<file path="src/rtl/jkff_bank_if.sv">
// -----------------------------------------------------------------------------
// jkff_bank_if
// Bundles the data/control signals of a jkff_bank. clk and rst_n stay plain
// ports on the bank itself.
//
// Signals (direction seen from the bank, i.e. the slave modport):
//   en       in   update enable; 0 = hold (load still honoured)
//   mode     in   00 JK, 01 D, 10 T, 11 modulo up/down counter
//   jk       in   per-bit pair, jk[2i+1] = J_i, jk[2i] = K_i
//   d        in   D data / T toggle mask / parallel load data
//   load     in   parallel load of d into q (beats en)
//   dir      in   count direction in mode 11: 1 up, 0 down
//   q        out  registered state
//   qb       out  ~q
//   tc       out  terminal count (combinational)
//   changed  out  registered, 1 for one cycle after q changed
// -----------------------------------------------------------------------------
interface jkff_bank_if #(
  parameter int WIDTH = 4
);
  logic               en;
  logic [1:0]         mode;
  logic [2*WIDTH-1:0] jk;
  logic [WIDTH-1:0]   d;
  logic               load;
  logic               dir;
  logic [WIDTH-1:0]   q;
  logic [WIDTH-1:0]   qb;
  logic               tc;
  logic               changed;

  // Driver side (testbench or surrounding logic).
  modport master (
    output en, mode, jk, d, load, dir,
    input  q, qb, tc, changed
  );

  // The flip-flop bank.
  modport slave (
    input  en, mode, jk, d, load, dir,
    output q, qb, tc, changed
  );
endinterface

</file>
<file path="src/rtl/jkff_bank.sv">
// -----------------------------------------------------------------------------
// jkff_bank
// A bank of WIDTH flip-flops on one clock that can behave, selected at run
// time, as independent JK, D or T flip-flops or as a synchronous modulo
// up/down counter. Parallel load and a synchronous active-low reset are
// available in every mode.
//
// Parameters:
//   WIDTH      number of bits, 1..16
//   RESET_VAL  value of q after reset
//   MODULUS    counter modulus in count mode, 2..2**WIDTH
//
// Ports:
//   clk    in   rising-edge clock
//   rst_n  in   synchronous reset, active-low
//   bus    slave side of jkff_bank_if (en, mode, jk, d, load, dir in;
//          q, qb, tc, changed out)
//
// Edge priority: reset, then load, then en, otherwise hold.
// -----------------------------------------------------------------------------
module jkff_bank #(
  parameter int               WIDTH     = 4,
  parameter logic [WIDTH-1:0] RESET_VAL = '0,
  parameter int               MODULUS   = 2 ** WIDTH
) (
  input  logic        clk,
  input  logic        rst_n,
  jkff_bank_if.slave  bus
);

  typedef enum logic [1:0] {
    MODE_JK  = 2'b00,
    MODE_D   = 2'b01,
    MODE_T   = 2'b10,
    MODE_CNT = 2'b11
  } mode_e;

  // Largest legal count value; MODULUS <= 2**WIDTH so it always fits.
  localparam logic [WIDTH-1:0] MAX_VAL = WIDTH'(MODULUS - 1);

  logic [WIDTH-1:0] q_q, q_d;
  logic             changed_q, changed_d;
  logic [WIDTH-1:0] jk_next;
  logic [WIDTH-1:0] cnt_next;
  mode_e            mode_s;

  assign mode_s = mode_e'(bus.mode);

  // ---------------------------------------------------------------------------
  // Per-bit JK behaviour. Each bit only looks at its own J/K pair and its own
  // current value, so the bits are fully independent.
  // ---------------------------------------------------------------------------
  always_comb begin
    // NOTE: every variable written here gets a default first so that no path
    // leaves it unassigned, which would otherwise infer a latch.
    jk_next = q_q;
    for (int i = 0; i < WIDTH; i++) begin
      case (bus.jk[2*i +: 2])
        2'b00:   jk_next[i] = q_q[i];   // J=0 K=0 hold
        2'b01:   jk_next[i] = 1'b0;     // J=0 K=1 reset
        2'b10:   jk_next[i] = 1'b1;     // J=1 K=0 set
        default: jk_next[i] = ~q_q[i];  // J=1 K=1 toggle
      endcase
    end
  end

  // ---------------------------------------------------------------------------
  // Modulo counter. Up-count uses >= so an out-of-range value (only reachable
  // via load or RESET_VAL) wraps to 0; down-count of such a value simply
  // decrements. Arithmetic stays WIDTH bits, carry is dropped.
  // ---------------------------------------------------------------------------
  always_comb begin
    cnt_next = q_q;
    if (bus.dir) begin
      cnt_next = (q_q >= MAX_VAL) ? '0 : q_q + WIDTH'(1);
    end else begin
      cnt_next = (q_q == '0) ? MAX_VAL : q_q - WIDTH'(1);
    end
  end

  // ---------------------------------------------------------------------------
  // Next-state selection: load beats en; en = 0 holds. Reset is applied in the
  // register process.
  // ---------------------------------------------------------------------------
  always_comb begin
    q_d = q_q;
    if (bus.load) begin
      q_d = bus.d;
    end else if (bus.en) begin
      case (mode_s)
        MODE_JK:  q_d = jk_next;
        MODE_D:   q_d = bus.d;
        MODE_T:   q_d = q_q ^ bus.d;
        MODE_CNT: q_d = cnt_next;
        default:  q_d = q_q;
      endcase
    end
  end

  assign changed_d = (q_d != q_q);

  // ---------------------------------------------------------------------------
  // State register with synchronous active-low reset.
  // ---------------------------------------------------------------------------
  always_ff @(posedge clk) begin
    // NOTE: non-blocking assignments so every register samples the values
    // from before this edge, independent of statement order.
    if (!rst_n) begin
      // NOTE: reset is synchronous here, so there is no reset in the
      // sensitivity list and q is unknown until the first clock edge.
      q_q       <= RESET_VAL;
      changed_q <= 1'b0;
    end else begin
      q_q       <= q_d;
      changed_q <= changed_d;
    end
  end

  // ---------------------------------------------------------------------------
  // Outputs. tc flags the count value that is about to wrap, but only when the
  // coming edge will really perform a count (no reset, no load, enabled).
  // ---------------------------------------------------------------------------
  assign bus.q       = q_q;
  assign bus.qb      = ~q_q;
  assign bus.changed = changed_q;
  assign bus.tc      = rst_n && !bus.load && bus.en && (mode_s == MODE_CNT) &&
                       (bus.dir ? (q_q == MAX_VAL) : (q_q == '0));

endmodule

</file>
<file path="src/flat_wrapper.sv">
// flat-port wrapper written by rule: the top's interface ports become plain ports
module jkff_bank_flat 
#(
  parameter int               WIDTH     = 4,
  parameter logic [WIDTH-1:0] RESET_VAL = '0,
  parameter int               MODULUS   = 2 ** WIDTH
)
  (clk, rst_n, bus_en, bus_mode, bus_jk, bus_d, bus_load, bus_dir, bus_q, bus_qb, bus_tc, bus_changed);
  jkff_bank_if #(.WIDTH(WIDTH)) bus_i ();
  input  logic clk;
  input  logic rst_n;
  input wire logic [$bits(bus_i.en)-1:0] bus_en;
  input wire logic [$bits(bus_i.mode)-1:0] bus_mode;
  input wire logic [$bits(bus_i.jk)-1:0] bus_jk;
  input wire logic [$bits(bus_i.d)-1:0] bus_d;
  input wire logic [$bits(bus_i.load)-1:0] bus_load;
  input wire logic [$bits(bus_i.dir)-1:0] bus_dir;
  output wire logic [$bits(bus_i.q)-1:0] bus_q;
  output wire logic [$bits(bus_i.qb)-1:0] bus_qb;
  output wire logic [$bits(bus_i.tc)-1:0] bus_tc;
  output wire logic [$bits(bus_i.changed)-1:0] bus_changed;
  assign bus_i.en = bus_en;
  assign bus_i.mode = bus_mode;
  assign bus_i.jk = bus_jk;
  assign bus_i.d = bus_d;
  assign bus_i.load = bus_load;
  assign bus_i.dir = bus_dir;
  assign bus_q = bus_i.q;
  assign bus_qb = bus_i.qb;
  assign bus_tc = bus_i.tc;
  assign bus_changed = bus_i.changed;
  jkff_bank #(.WIDTH(WIDTH), .RESET_VAL(RESET_VAL), .MODULUS(MODULUS)) u_core (.clk(clk), .rst_n(rst_n), .bus(bus_i));
endmodule
</file>
<file path="config.mk">
export PLATFORM = asap7
export DESIGN_NAME = jkff_bank_flat
export DESIGN_NICKNAME = d
export VERILOG_FILES = /design/src/rtl/jkff_bank_if.sv /design/src/rtl/jkff_bank.sv /design/src/flat_wrapper.sv
export SDC_FILE = /design/constraint.sdc
export NUM_CORES = 1
export LEC_CHECK = 0
export BUFFER_PORTS_ARGS = -buffer_cell BUFx2_ASAP7_75t_R
export CORE_AREA = 1 1 6 6.2
export CORNER = BC
export DETAILED_ROUTE_END_ITERATION = 8
export DIE_AREA = 0 0 7 7.2
export PLACE_DENSITY = 0.78
export SETUP_SLACK_MARGIN = 40.0
export SLEW_MARGIN = 20
export SYNTH_ARGS = -nofsm -noshare
export SYNTH_HDL_FRONTEND = slang
export SYNTH_SLANG_ARGS = --single-unit
export TNS_END_PERCENT = 1
</file>
<file path="constraint.sdc">
# times in ps, capacitances in fF
create_clock -name clk -period 230 [get_ports clk]
set_input_delay 23 -clock clk [delete_from_list [all_inputs] [get_ports clk]]
set_output_delay 23 -clock clk [all_outputs]
set_load 5 [all_outputs]
</file>
<file path="asap7_excerpts/config.mk">
# From asap7/config.mk (excerpt)
# A value set with ?= is a default, which the design's own settings replace.
export DONT_USE_CELLS          = *x1p*_ASAP7* *xp*_ASAP7*
export DONT_USE_CELLS          += SDF* ICG*
export PLACE_DENSITY ?= 0.60
export MIN_ROUTING_LAYER       ?= M2
export MIN_CLK_ROUTING_LAYER   ?= M4
export MAX_ROUTING_LAYER       ?= M7
</file>
<file path="asap7_excerpts/tech.lef">
# From asap7/lef/asap7_tech_1x_201209.lef (excerpt)
LAYER M2
  TYPE ROUTING ;
  DIRECTION HORIZONTAL ;
  WIDTH 0.018 ;
  PITCH 0.045 0.036 ;
END M2
LAYER M3
  TYPE ROUTING ;
  DIRECTION VERTICAL ;
  PITCH 0.036 ;
  WIDTH 0.018 ;
END M3
LAYER M4
  TYPE ROUTING ;
  DIRECTION HORIZONTAL ;
  PITCH 0.048 ;
  WIDTH 0.024 ;
END M4
LAYER M5
  TYPE ROUTING ;
  DIRECTION VERTICAL ;
  PITCH 0.048 ;
  WIDTH 0.024 ;
END M5
LAYER M6
  TYPE ROUTING ;
  DIRECTION HORIZONTAL ;
  PITCH 0.064 ;
  WIDTH 0.032 ;
END M6
LAYER M7
  TYPE ROUTING ;
  DIRECTION VERTICAL ;
  PITCH 0.064 ;
  WIDTH 0.032 ;
  TYPE ROUTING ;
  DIRECTION VERTICAL ;
END M7
# From asap7/lef/asap7sc7p5t_28_R_1x_220121a.lef (excerpt)
SITE asap7sc7p5t
  CLASS CORE ;
  SIZE 0.054 BY 0.270 ;
END asap7sc7p5t
</file>
<file path="asap7_excerpts/setRC.tcl">
# From asap7/setRC.tcl (excerpt)
# Resistance in kohm and capacitance in fF, per um of wire. Final timing uses extracted values instead.
set_layer_rc -layer M2 -resistance 4.62311E-02 -capacitance 1.84542E-01
set_layer_rc -layer M3 -resistance 3.63251E-02 -capacitance 1.53955E-01
set_layer_rc -layer M4 -resistance 2.03083E-02 -capacitance 1.89434E-01
set_layer_rc -layer M5 -resistance 1.93005E-02 -capacitance 1.71593E-01
set_layer_rc -layer M6 -resistance 1.18619E-02 -capacitance 1.76146E-01
set_layer_rc -layer M7 -resistance 1.25311E-02 -capacitance 1.47030E-01
set_wire_rc -signal -resistance 3.23151E-02 -capacitance 1.73323E-01
set_wire_rc -clock -resistance 5.13971E-02 -capacitance 1.44549E-01
</file>
<file path="asap7_excerpts/cells.lib">
/* Excerpt of the cell library that the flow read, with its values unchanged. Cells: for some kinds
   of gate, the type with the most instances after synthesis of run 1. Some cells of the worst setup
   path after layout of run 1 are included. Some of that path's arcs have their delay table, in
   full. All files have the units and conditions of the first. Other cells, attributes and tables
   are omitted. */
/* asap7/lib/NLDM/asap7sc7p5t_INVBUF_RVT_FF_nldm_220122.lib.gz */
library (asap7sc7p5t_INVBUF_RVT_FF_nldm_211120) {
  delay_model : table_lookup;
  capacitive_load_unit (1,ff);
  leakage_power_unit : "1pW";
  time_unit : "1ps";
  voltage_unit : "1V";
  nom_temperature : 0;
  nom_voltage : 0.77;
  operating_conditions (PVT_0P77V_0C) {
    process : 1;
    temperature : 0;
    voltage : 0.77;
  }
  lu_table_template (delay_template_7x7_x1) {
    variable_1 : input_net_transition;
    variable_2 : total_output_net_capacitance;
  }
  cell (BUFx3_ASAP7_75t_R) {
    area : 0.08748;
    pin (Y) {
      direction : output;
      function : "A";
      timing () {
        related_pin : "A";
        timing_sense : positive_unate;
        timing_type : combinational;
        cell_rise (delay_template_7x7_x1) {
          index_1 ("5, 10, 20, 40, 80, 160, 320");
          index_2 ("1.44, 2.88, 5.76, 11.52, 23.04, 46.08, 92.16");
          values ( \
            "11.5991, 13.2707, 16.1685, 21.4832, 31.7658, 52.1587, 92.8633", \
            "13.1278, 14.7776, 17.6644, 22.9715, 33.2555, 53.6453, 94.3518", \
            "15.8255, 17.495, 20.3944, 25.6585, 35.9459, 56.3511, 97.0527", \
            "19.397, 21.1285, 24.0605, 29.4169, 39.6587, 60.0748, 100.767", \
            "24.01, 25.8579, 28.8689, 34.2457, 44.549, 64.9698, 105.804", \
            "29.7434, 31.8028, 35.0564, 40.4207, 50.6544, 71.1613, 111.883", \
            "36.184, 38.5544, 42.1955, 48.0169, 58.3653, 78.6883, 119.356" \
          );
        }
      }
    }
    pin (A) {
      direction : input;
      capacitance : 0.693513;
      rise_capacitance : 0.693366;
      fall_capacitance : 0.693513;
    }
  }
  cell (INVx1_ASAP7_75t_R) {
    area : 0.04374;
    leakage_power () {
      value : 32.6162;
    }
    pin (Y) {
      direction : output;
      function : "!A";
    }
    pin (A) {
      direction : input;
      capacitance : 0.683716;
      rise_capacitance : 0.683678;
      fall_capacitance : 0.683716;
    }
  }
}
/* asap7/lib/NLDM/asap7sc7p5t_OA_RVT_FF_nldm_211120.lib.gz */
library (asap7sc7p5t_OA_RVT_FF_nldm_211120) {
  cell (OA21x2_ASAP7_75t_R) {
    area : 0.10206;
    leakage_power () {
      value : 118.393;
    }
    pin (Y) {
      direction : output;
      function : "(A1 * B) + (A2 * B)";
    }
    pin (A1) {
      direction : input;
      capacitance : 0.618357;
      rise_capacitance : 0.61012;
      fall_capacitance : 0.618357;
    }
    pin (A2) {
      direction : input;
      capacitance : 0.64849;
      rise_capacitance : 0.64849;
      fall_capacitance : 0.648421;
    }
    pin (B) {
      direction : input;
      capacitance : 0.636321;
      rise_capacitance : 0.636321;
      fall_capacitance : 0.629252;
    }
  }
}
/* asap7/lib/NLDM/asap7sc7p5t_SIMPLE_RVT_FF_nldm_211120.lib.gz */
library (asap7sc7p5t_SIMPLE_RVT_FF_nldm_250407) {
  cell (AND4x1_ASAP7_75t_R) {
    area : 0.10206;
    cell_leakage_power : 60.849;
    leakage_power () {
      value : 60.849;
    }
    pin (Y) {
      direction : output;
      function : "(A * B * C * D)";
    }
    pin (A) {
      direction : input;
      capacitance : 0.65759;
      rise_capacitance : 0.656388;
      fall_capacitance : 0.65759;
    }
    pin (B) {
      direction : input;
      capacitance : 0.613859;
      rise_capacitance : 0.613859;
      fall_capacitance : 0.603316;
    }
    pin (C) {
      direction : input;
      capacitance : 0.612111;
      rise_capacitance : 0.612111;
      fall_capacitance : 0.600632;
    }
    pin (D) {
      direction : input;
      capacitance : 0.630056;
      rise_capacitance : 0.630056;
      fall_capacitance : 0.617848;
    }
  }
  cell (NAND2x1_ASAP7_75t_R) {
    area : 0.08748;
    cell_leakage_power : 73.0228;
    leakage_power () {
      value : 73.0228;
    }
    pin (Y) {
      direction : output;
      function : "(!A) + (!B)";
    }
    pin (A) {
      direction : input;
      capacitance : 1.07898;
      rise_capacitance : 1.07898;
      fall_capacitance : 1.04531;
    }
    pin (B) {
      direction : input;
      capacitance : 1.08055;
      rise_capacitance : 1.07894;
      fall_capacitance : 1.08055;
    }
  }
}
/* asap7/lib/NLDM/asap7sc7p5t_SEQ_RVT_FF_nldm_220123.lib */
library (asap7sc7p5t_SEQ_RVT_FF_nldm_220123) {
  lu_table_template (delay_template_7x7) {
    variable_1 : input_net_transition;
    variable_2 : total_output_net_capacitance;
  }
  cell (DFFHQNx1_ASAP7_75t_R) {
    area : 0.2916;
    leakage_power () {
      value : 150.698;
    }
    pin (QN) {
      direction : output;
      function : "IQN";
    }
    pin (CLK) {
      direction : input;
      capacitance : 0.52201;
      rise_capacitance : 0.517449;
      fall_capacitance : 0.52201;
    }
    pin (D) {
      direction : input;
      capacitance : 0.62135;
      rise_capacitance : 0.62135;
      fall_capacitance : 0.619256;
    }
    ff (IQN,IQNN) {
      clocked_on : "CLK";
      next_state : "!D";
    }
  }
  cell (DFFHQNx2_ASAP7_75t_R) {
    area : 0.30618;
    pin (QN) {
      direction : output;
      function : "IQN";
      timing () {
        related_pin : "CLK";
        timing_sense : non_unate;
        timing_type : rising_edge;
        cell_rise (delay_template_7x7) {
          index_1 ("5, 10, 20, 40, 80, 160, 320");
          index_2 ("1.44, 2.88, 5.76, 11.52, 23.04, 46.08, 92.16");
          values ( \
            "39.372, 43.2268, 49.3688, 59.2733, 76.0052, 106.951, 167.63", \
            "40.9389, 44.7913, 50.9558, 60.8703, 77.5924, 108.555, 169.221", \
            "43.5267, 47.3786, 53.5183, 63.422, 80.1542, 111.113, 171.782", \
            "47.2823, 51.1412, 57.2802, 67.1841, 83.9162, 114.87, 175.538", \
            "52.1248, 55.9769, 62.1195, 72.0223, 88.7403, 119.711, 180.383", \
            "58.4588, 62.3299, 68.4572, 78.3637, 95.096, 126.066, 186.81", \
            "66.1063, 69.956, 76.0898, 85.9963, 102.737, 133.757, 194.393" \
          );
        }
      }
    }
    pin (CLK) {
      direction : input;
      capacitance : 0.521959;
      rise_capacitance : 0.517415;
      fall_capacitance : 0.521959;
    }
    pin (D) {
      direction : input;
      capacitance : 0.621553;
      rise_capacitance : 0.621553;
      fall_capacitance : 0.619432;
    }
    ff (IQN,IQNN) {
      clocked_on : "CLK";
      next_state : "!D";
    }
  }
}
</file>
# Yosys cells after proc, flatten, opt, wreduce, memory -nomap -nowiden
# Cells that the tools add are included.
# classes
addsub	2
magnitude_cmp	1
n_eq_ne	13
n_mux	11
bitwise	6
n_reduce_logical	11
# op_table
op	n
$mux 4	5
$pmux 4 s4	1
$eq 2x2->1 const B	6
$pmux 1 s3	4
$eq 2x1->1 const B	5
$logic_not 2->1	5
$add 4x1->4 const B	1
$eq 4x4->1 const B	1
$ge 4x4->1 const B	1
$logic_and 1x1->1	4
$logic_not 4->1	1
$ne 4x4->1	1
$not 1->1	4
$not 4->4	1
$sub 4x1->4 const B	1
$xor 4x4->4	1
$logic_not 1->1	1
$mux 1	1
# totals
ff_bits	5
out_inout_bits	10
word_cells	46

# Logic depth before layout (Yosys ltp)
# Gate-level depths: netlist of run 1.
# depth
depth_word	7
ltp_mapped	7
depth_no_buf	6

# Least setup slack after synthesis of run 1
# Ideal clock, no wire load.
# synth_timing
kind	register to register
from	reg u_core.q_q[2], in the netlist u_core.bus.q[2]
to	reg u_core.changed_q, in the netlist u_core.bus.changed
setup_ps	15.1
t_arrival_ps	200.2
t_required_ps	214.9
slack_ps	14.7
path_stages_with_launch	7
synth_period_minus_slack_ps	215.3
path_cell_list	DFFHQNx1 -> INVx2 -> AND4x1 -> OR4x1 -> NAND3x1 -> AO33x2 -> OA31x2
# synth_between
elab_chain_len	7
word_cells_on_any_way	14
classes_between	2 x add/sub; 1 x order compare; 1 x eq/ne; 7 x mux; 2 x bitwise; 1 x reduce/logical
# synth_lines
item	line	rtl
from (decl)	jkff_bank.sv:41	logic [WIDTH-1:0] q_q, q_d;
from (signal assigned)	jkff_bank.sv:114	q_q <= q_d;
$sub 4x1->4 (tied with other cells)	jkff_bank.sv:77	cnt_next = (q_q == '0) ? MAX_VAL : q_q - WIDTH'(1);
$mux 4 (on tied branches)	jkff_bank.sv:77, jkff_bank.sv:75	
$mux 4	jkff_bank.sv:74	if (bus.dir) begin
$pmux 4 s4	jkff_bank.sv:90	case (mode_s)
$mux 4	jkff_bank.sv:89	end else if (bus.en) begin
$mux 4	jkff_bank.sv:87	if (bus.load) begin
$ne 4x4->1 *	jkff_bank.sv:100	assign changed_d = (q_d != q_q);
to (signal assigned)	jkff_bank.sv:115	changed_q <= changed_d;
to (decl)	jkff_bank.sv:42	logic changed_q, changed_d;
# Mark *: on every way between the ends. The rest lies on a longest branch, timed or not.
# A chain may end at the register's enable or synchronous reset.

# Worst setup path after layout of run 1
# layout_timing
from	reg u_core.q_q[1], in the netlist u_core.bus.q[1]
to	out bus_tc
# layout_between
elab_chain_len	3
word_cells_on_any_way	4
classes_between	1 x eq/ne; 1 x mux; 2 x reduce/logical
# layout_lines
item	line	rtl
$eq 4x4->1 / $logic_not 4->1 (equally long branches)	jkff_bank.sv:127	(bus.dir ? (q_q == MAX_VAL) : (q_q == '0));
$mux 1 *	jkff_bank.sv:127	
$logic_and 1x1->1 *	jkff_bank.sv:126	assign bus.tc = rst_n && !bus.load && bus.en && (mode_s == MODE_CNT) &&
to (decl)	flat_wrapper.sv:20	output wire logic [$bits(bus_i.tc)-1:0] bus_tc;
# Marks and branches as above.

# Use of the excerpt's cells after synthesis of run 1
# synth_cell_usage
lib_cell	n	total_area_um2
INVx1	11	0.481
OA21x2	10	1.021
AND4x1	9	0.919
NAND2x1	8	0.700
DFFHQNx1	5	1.458
BUFx3	3	0.262
types not in the excerpt (28)	64	7.377
all cells	110	12.218

# Cell delays on the worst setup path of the routed design of run 1
# With extracted wires. A load is pins plus wire; the timer also models wire resistance, so a delay can differ from the table's value at that load.
# layout_path_start
kind	register to output
launch_clock_arrival_ps	26.3
# layout_arcs
lib_cell	pins	edge_in_out	input_wire_delay_ps	in_slew_ps	fanout	load_fF	cell_delay_ps
DFFHQNx2	CLK to QN	rise to rise	0.0	9.0	7	8.62	54.6
AND4x1	D to Y	rise to rise	2.2	40.4	2	1.47	27.7
AND2x2	B to Y	rise to rise	0.1	15.3	1	0.71	16.1
AO21x1	B to Y	rise to rise	0.1	6.9	1	0.65	10.7
AND5x1	A to Y	rise to rise	0.0	7.5	1	0.84	25.7
BUFx3	A to Y	rise to rise	0.1	13.3	1	5.11	17.7
# layout_capture
t_arrival_ps	181.6
t_required_ps	207.0
slack_ps	25.4

==> results of run 1 <==
cells in the mapped netlist, types with 2 or more instances:
library cell  instances
OA31x2                2
NAND3x1               2
AND3x1                2
OA211x2               4
OAI21x1               3
AO21x1                3
BUFx3                 3
NAND2x1               8
OR2x2                 4
NOR2x1                5
OR4x1                 5
AND4x1                9
INVx1                11
AO31x2                2
BUFx6f                2
BUFx2                 2
DFFHQNx1              5
AND2x2                7
XOR2x2                2
XNOR2x1               2
OA21x2               10
OR3x1                 5
layer usage:
layer,track usage,wire [um],vias up
M7,0,0,-
M2,0.143,86,558
M4,0.0205,37,22
M6,0,0,0
M5,0.0379,16,0
M3,0.157,143,82
M1,-,-,461
what timing repair did:
| item | 4_1_cts | 5_1_grt |
|---|---|---|
| resized for setup | 2 | 0 |
| pin swaps | 3 | 0 |
| endpoints found under the setup margin | 2 | 4 |
| setup buffers | 6 | 1 |
flip-flops by register name (all words and copies together), names as in the netlist:
| signal | cells |
|---|---|
| u_core.bus.changed | 1 |
| u_core.bus.q | 4 |
power by group:
part           total (mW)  leakage [nW]  switching (mW)  internal [mW]
Sequential         0.0418         0.956         0.00503         0.0368
Combinational      0.0910          9.19          0.0459         0.0451
Clock              0.0362         0.174          0.0134         0.0228
Total               0.169          10.3          0.0644          0.105
logic make-up (layout without fill, tap and decap cells):
group | Yosys count | count (layout) | share of synthesized area
simple gates | 50 | 50 | 0.397
compound gates | 29 | 29 | 0.301
buf+inv | 21 | 54 | 0.115
xor+xnor | 5 | 5 | 0.0680
flops | 5 | 5 | 0.119
per-stage QoR:
step           area, um^2  utilization  instances  setup WS [ps]
3_5_place_dp         14.8        0.613        168           24.1
5_1_grt              15.7        0.652        179           21.2
3_3_place_gp         14.8        0.613        168           26.7
6_report             15.7        0.652        179           25.4
2_1_floorplan        12.4            -        110           31.0
4_1_cts              15.7        0.649        178           24.1
cell type report:
cell class | instances | area [um^2] | area share
clock buffer | 4 | 0.292 | 0.0185
sequential | 5 | 1.52 | 0.0963
multi-input combinational | 84 | 9.36 | 0.594
timing repair buffer | 36 | 2.78 | 0.177
tap | 36 | 1.05 | 0.0667
inverter | 14 | 0.744 | 0.0472
worst max-delay path, cell delays in order, from the launching register on:
cell and delay, ps:
DFFHQNx2 55, AND4x1 28, AND2x2 16, AO21x1 11, AND5x1 26, BUFx3 18
path summary, 6_finish.rpt:
kind                                 startpoint                 end  slack [ps]  cells past startpoint
worst max register to register  u_core.bus.q[1]  u_core.bus.changed          26                      7
worst max-delay path            u_core.bus.q[1]              bus_tc          25                      5
worst min-delay path                      rst_n     u_core.bus.q[1]          16                      2
worst min register to register  u_core.bus.q[2]     u_core.bus.q[2]          80                      3
==> run metrics, run 1 <==
antenna viol nets, final=0; IO Port Bufs=28; Hold-fix buffers, CTS=0; register area share after synthesis=0.119; Cells after Synth=110; setup TNS=0 ps; total wire length=283 um; most frequent cells in the layout=31 x BUFx2, 10 x INVx1, 10 x OA21x2; CTS tree=built; core region area=24.1 um^2; fillers=154; die height=7.20 um; Hold WS=16.3 ps; most common cell after layout, fill and taps aside=BUFx2; maximum vdd drop=3560 uV; Vias/cell=6.27; number of CTS-inserted buffers=3; clock root cell=BUFx2; post-synth cell types=34; PwrDens=10,700 nW/um^2; maxcap violations=0; Synth area leader=DFFHQNx1; CTS sink count=5; first-pass detailed-route iteration total=4; post-synthesis cell area=12.2 um^2; Yosys top cell area share=0.119; total nets after synthesis=129; CTS max path bufs=2; Antenna diodes=0; Max Slew Vio Count=0; vias in the first global route=1,121; Vias=1,123; final setup fails=0; fin nets=163; GRT Resource Usage Total=0.0736; worst skew pair latency=26 ps; Worst Tran Pin Value=45.6 ps; Worst Setup Start Kind=flop; Post-synth ARST share=0; worst-path fanout max=7; top_reg_cell synth=DFFHQNx1; Data required, critical path=207 ps; Die Width=7 um; Max Clock Freq=4890 MHz; Layout area overhead=28.9%; Leak=10.3 nW; Initial Util=0.506; Final HPWL DP=227 um; WS Path Type=flop to primary output; Synth Register Bits=5; Overflow after GRT=0; wire per inst=1.58 um; largest net degree at the start of global routing=12; initial DRC count=27; status=completed; share of cells above drive strength 1=0.566; standard-cell rows=18; Final Cycle Share=0.889; clk slew on worst S/H paths=9 ps; Setup crit end kind=primary output; min cycle time layout=205 ps; H-tree levels=1; top cells by area, synth=DFFHQNx1 12%, OA21x2 8.4%, AND4x1 7.5%; Rel. slew slack=0.858; RSZ-0062 raised after global routing=true; Total Power=0.169 mW; clk_skew=1.15 ps; yosys warns=1; Avg Inst Size Synth=0.111 um^2; Final Hold Viols=0; HP Class=input port to flop; arrival time at the worst endpoint=182 ps; Top Ports=29; DR DRC count=0; Final GP Congestion=0.478; die area=50.4 um^2; first-pass GRT wire length=474 um
Power figures use the tool's default switching activity.
==> inputs of run 2 (changes only) <==
CORE_AREA = 1 1 5.6 9.2   (was 1 1 6 6.2)
CTS_BUF_LIST = BUFx16f_ASAP7_75t_R   (was unset)
DIE_AREA = 0 0 6.6 10.2   (was 0 0 7 7.2)
PLACE_DENSITY = unset   (was 0.78)
PLACE_DENSITY_LB_ADDON = 0.08   (was unset)
==> run 2 against run 1 <==
Global-route usage down 1.3 points. Flip-flop and latch count unchanged. Largest power group is now the clock network. Sequential power up 2%. Power up 65%. Die area up 34%. Utilization down 18 points. Clock skew down 0.43 ps.
==> run metrics, run 2 (synthesis results as in run 1) <==
first-pass detailed-route iteration total=2 (-2); Vias/cell=5.57 (-11%); worst-path fanout max=7 (unchanged); Antenna diodes=0 (unchanged); fin nets=166 (+1.8%); Initial Util=0.333 (-0.174); setup TNS=0 ps (unchanged); Data required, critical path=245 ps (+38 ps); IO Port Bufs=28 (unchanged); antenna viol nets, final=0 (unchanged); Final Cycle Share=0.898 (+0.00830); worst skew pair latency=26 ps (about the same); Setup crit end kind=flop; Overflow after GRT=0 (unchanged); maximum vdd drop=13,500 uV (+280%); core region area=36.7 um^2 (+52%); Switch Pwr=0.0754 mW (+17%); Rel. slew slack=0.856 (-0.00143); Vias=1,148 (+2.2%); Hold-fix buffers, CTS=0 (unchanged); status=completed; switch share=0.270 (-0.111); CTS sink count=5 (unchanged); arrival time at the worst endpoint=222 ps (+40 ps); largest net degree at the start of global routing=12 (unchanged); Worst Tran Pin Value=46.0 ps (+0.457 ps); Final GP Congestion=0.496 (+3.9%); CTS tree=built; HP Class=input port to flop; Top Ports=29 (unchanged); clock power share=0.511 (+0.297); die height=10.2 um (+42%); Final HPWL DP=259 um (+14%); wire per inst=1.51 um (-4.2%); WS Path Type=flop to flop; clk_skew=0.714 ps (-0.431 ps); CTS max path bufs=2 (unchanged); DR DRC count=0 (unchanged); most common cell after layout, fill and taps aside=BUFx2; Max Slew Vio Count=0 (unchanged); Worst Setup Start Kind=flop; Die Width=6.60 um (-5.7%); pre-CTS WS=24.4 ps (+0.308 ps); first-pass GRT wire length=503 um (+6.1%); Leak=11.4 nW (+11%); combinational share of power=0.337 (-0.202); min cycle time layout=206 ps (+1.91 ps); GRT Resource Usage Total=0.0607 (-0.0129); routed length on M2=101 um (+17%); PwrDens=16,000 nW/um^2 (+49%); RSZ-0062 raised after global routing=true; standard-cell rows=30 (+12); Layout area overhead=43.0%; Max Clock Freq=4840 MHz (-0.92%); routed length on M4=20 um (-46%); maxcap violations=0 (unchanged); most frequent cells in the layout=27 x BUFx2, 11 x INVx1, 11 x BUFx3; final worst-path setup slack=23.5 ps (-1.91 ps); number of CTS-inserted buffers=3 (unchanged); clk slew on worst S/H paths=5 ps (-4 ps); max FFs per register=4 (unchanged); share of cells above drive strength 1=0.568 (+0.00206); Final Hold Viols=0 (unchanged); M3 WL post-DR=172 um (+20%); die area=67.3 um^2 (+34%); register share of total power=0.153 (-0.094); H-tree levels=1 (unchanged); final setup fails=0 (unchanged); clock root cell=BUFx16f; total wire length=312 um (+10%); P_int=0.204 mW (+95%); initial DRC count=30 (+11%); vias in the first global route=1,221 (+8.9%)
run 2: changes by cell type in the layout (fill, tap and decap cells not counted):
| cell | previous run | this run |
|---|---|---|
| BUFx16f | 0 | 3 |
| BUFx3 | 8 | 11 |
| INVx2 | 1 | 0 |
| BUFx4f | 1 | 0 |
| BUFx2 | 31 | 27 |
| INVx3 | 2 | 3 |
| BUFx6f | 0 | 1 |
| INVx1 | 10 | 11 |
run 2: cell type report:
class	count	area, um^2
Fill cell	218	19.3
Clock buffer	3	0.962
Sequential cell	5	1.52
Inverter	14	0.758
Tap cell	60	1.75
Multi-Input combinational cell	84	9.36
Clock inverter	1	0.0437
Timing Repair Buffer	39	3.08
run 2: path summary, 6_finish.rpt:
| check | to | cells past startpoint | start | slack, ps |
|---|---|---|---|---|
| worst min-delay path | u_core.bus.q[3] | 2 | rst_n | 17 |
| worst min register to register | u_core.bus.changed | 2 | u_core.bus.q[3] | 88 |
| worst max register to register | u_core.bus.changed | 7 | u_core.bus.q[1] | 24 |
| worst max-delay path | u_core.bus.changed | 7 | u_core.bus.q[1] | 24 |
run 2: per-stage QoR:
step / hold slack (ps) / std cells / util / area (um^2) / total power, mW
floorplan: 24.6 / 110 / - / 12.4 / 0.113
global placement: 45.1 / 193 / 0.424 / 15.6 / 0.129
detailed placement: 45.0 / 193 / 0.424 / 15.6 / 0.130
CTS: 16.9 / 204 / 0.471 / 17.3 / 0.279
global route: 17.9 / 206 / 0.475 / 17.5 / 0.287
finish: 17.0 / 206 / 0.475 / 17.5 / 0.279
run 2: per-layer routing:
layer  part of all wire  vias up  GRT usage
M1                    -      465          -
M2                 0.32      600      0.108
M3                 0.55       61      0.139
M4                0.064       22     0.0165
M5                0.054        0     0.0283
M6                    0        0          0
M7                    0        -          0
run 2: power groups by stage:
stage          registers [mW]  logic, mW  clock network, mW
2_1_floorplan          0.0432     0.0698                  0
3_3_place_gp           0.0444     0.0848                  0
3_5_place_dp           0.0445     0.0854                  0
4_1_cts                0.0427     0.0925              0.144
5_1_grt                0.0430     0.0980              0.146
6_report               0.0426     0.0940              0.143
run 2: repair_timing:
item | CTS | global route
setup buffers | 7 | 2
setup endpoints to repair | 2 | 4
pin swaps | 2 | 1
gates resized for setup | 4 | 0
run 2: worst max-delay path: stages (launching register included):
cell and delay, ps:
DFFHQNx2 52, BUFx6f 21, XOR2x2 26, OR3x1 12, AND4x1 27, AND4x1 23, OR4x1 13, OA31x2 19
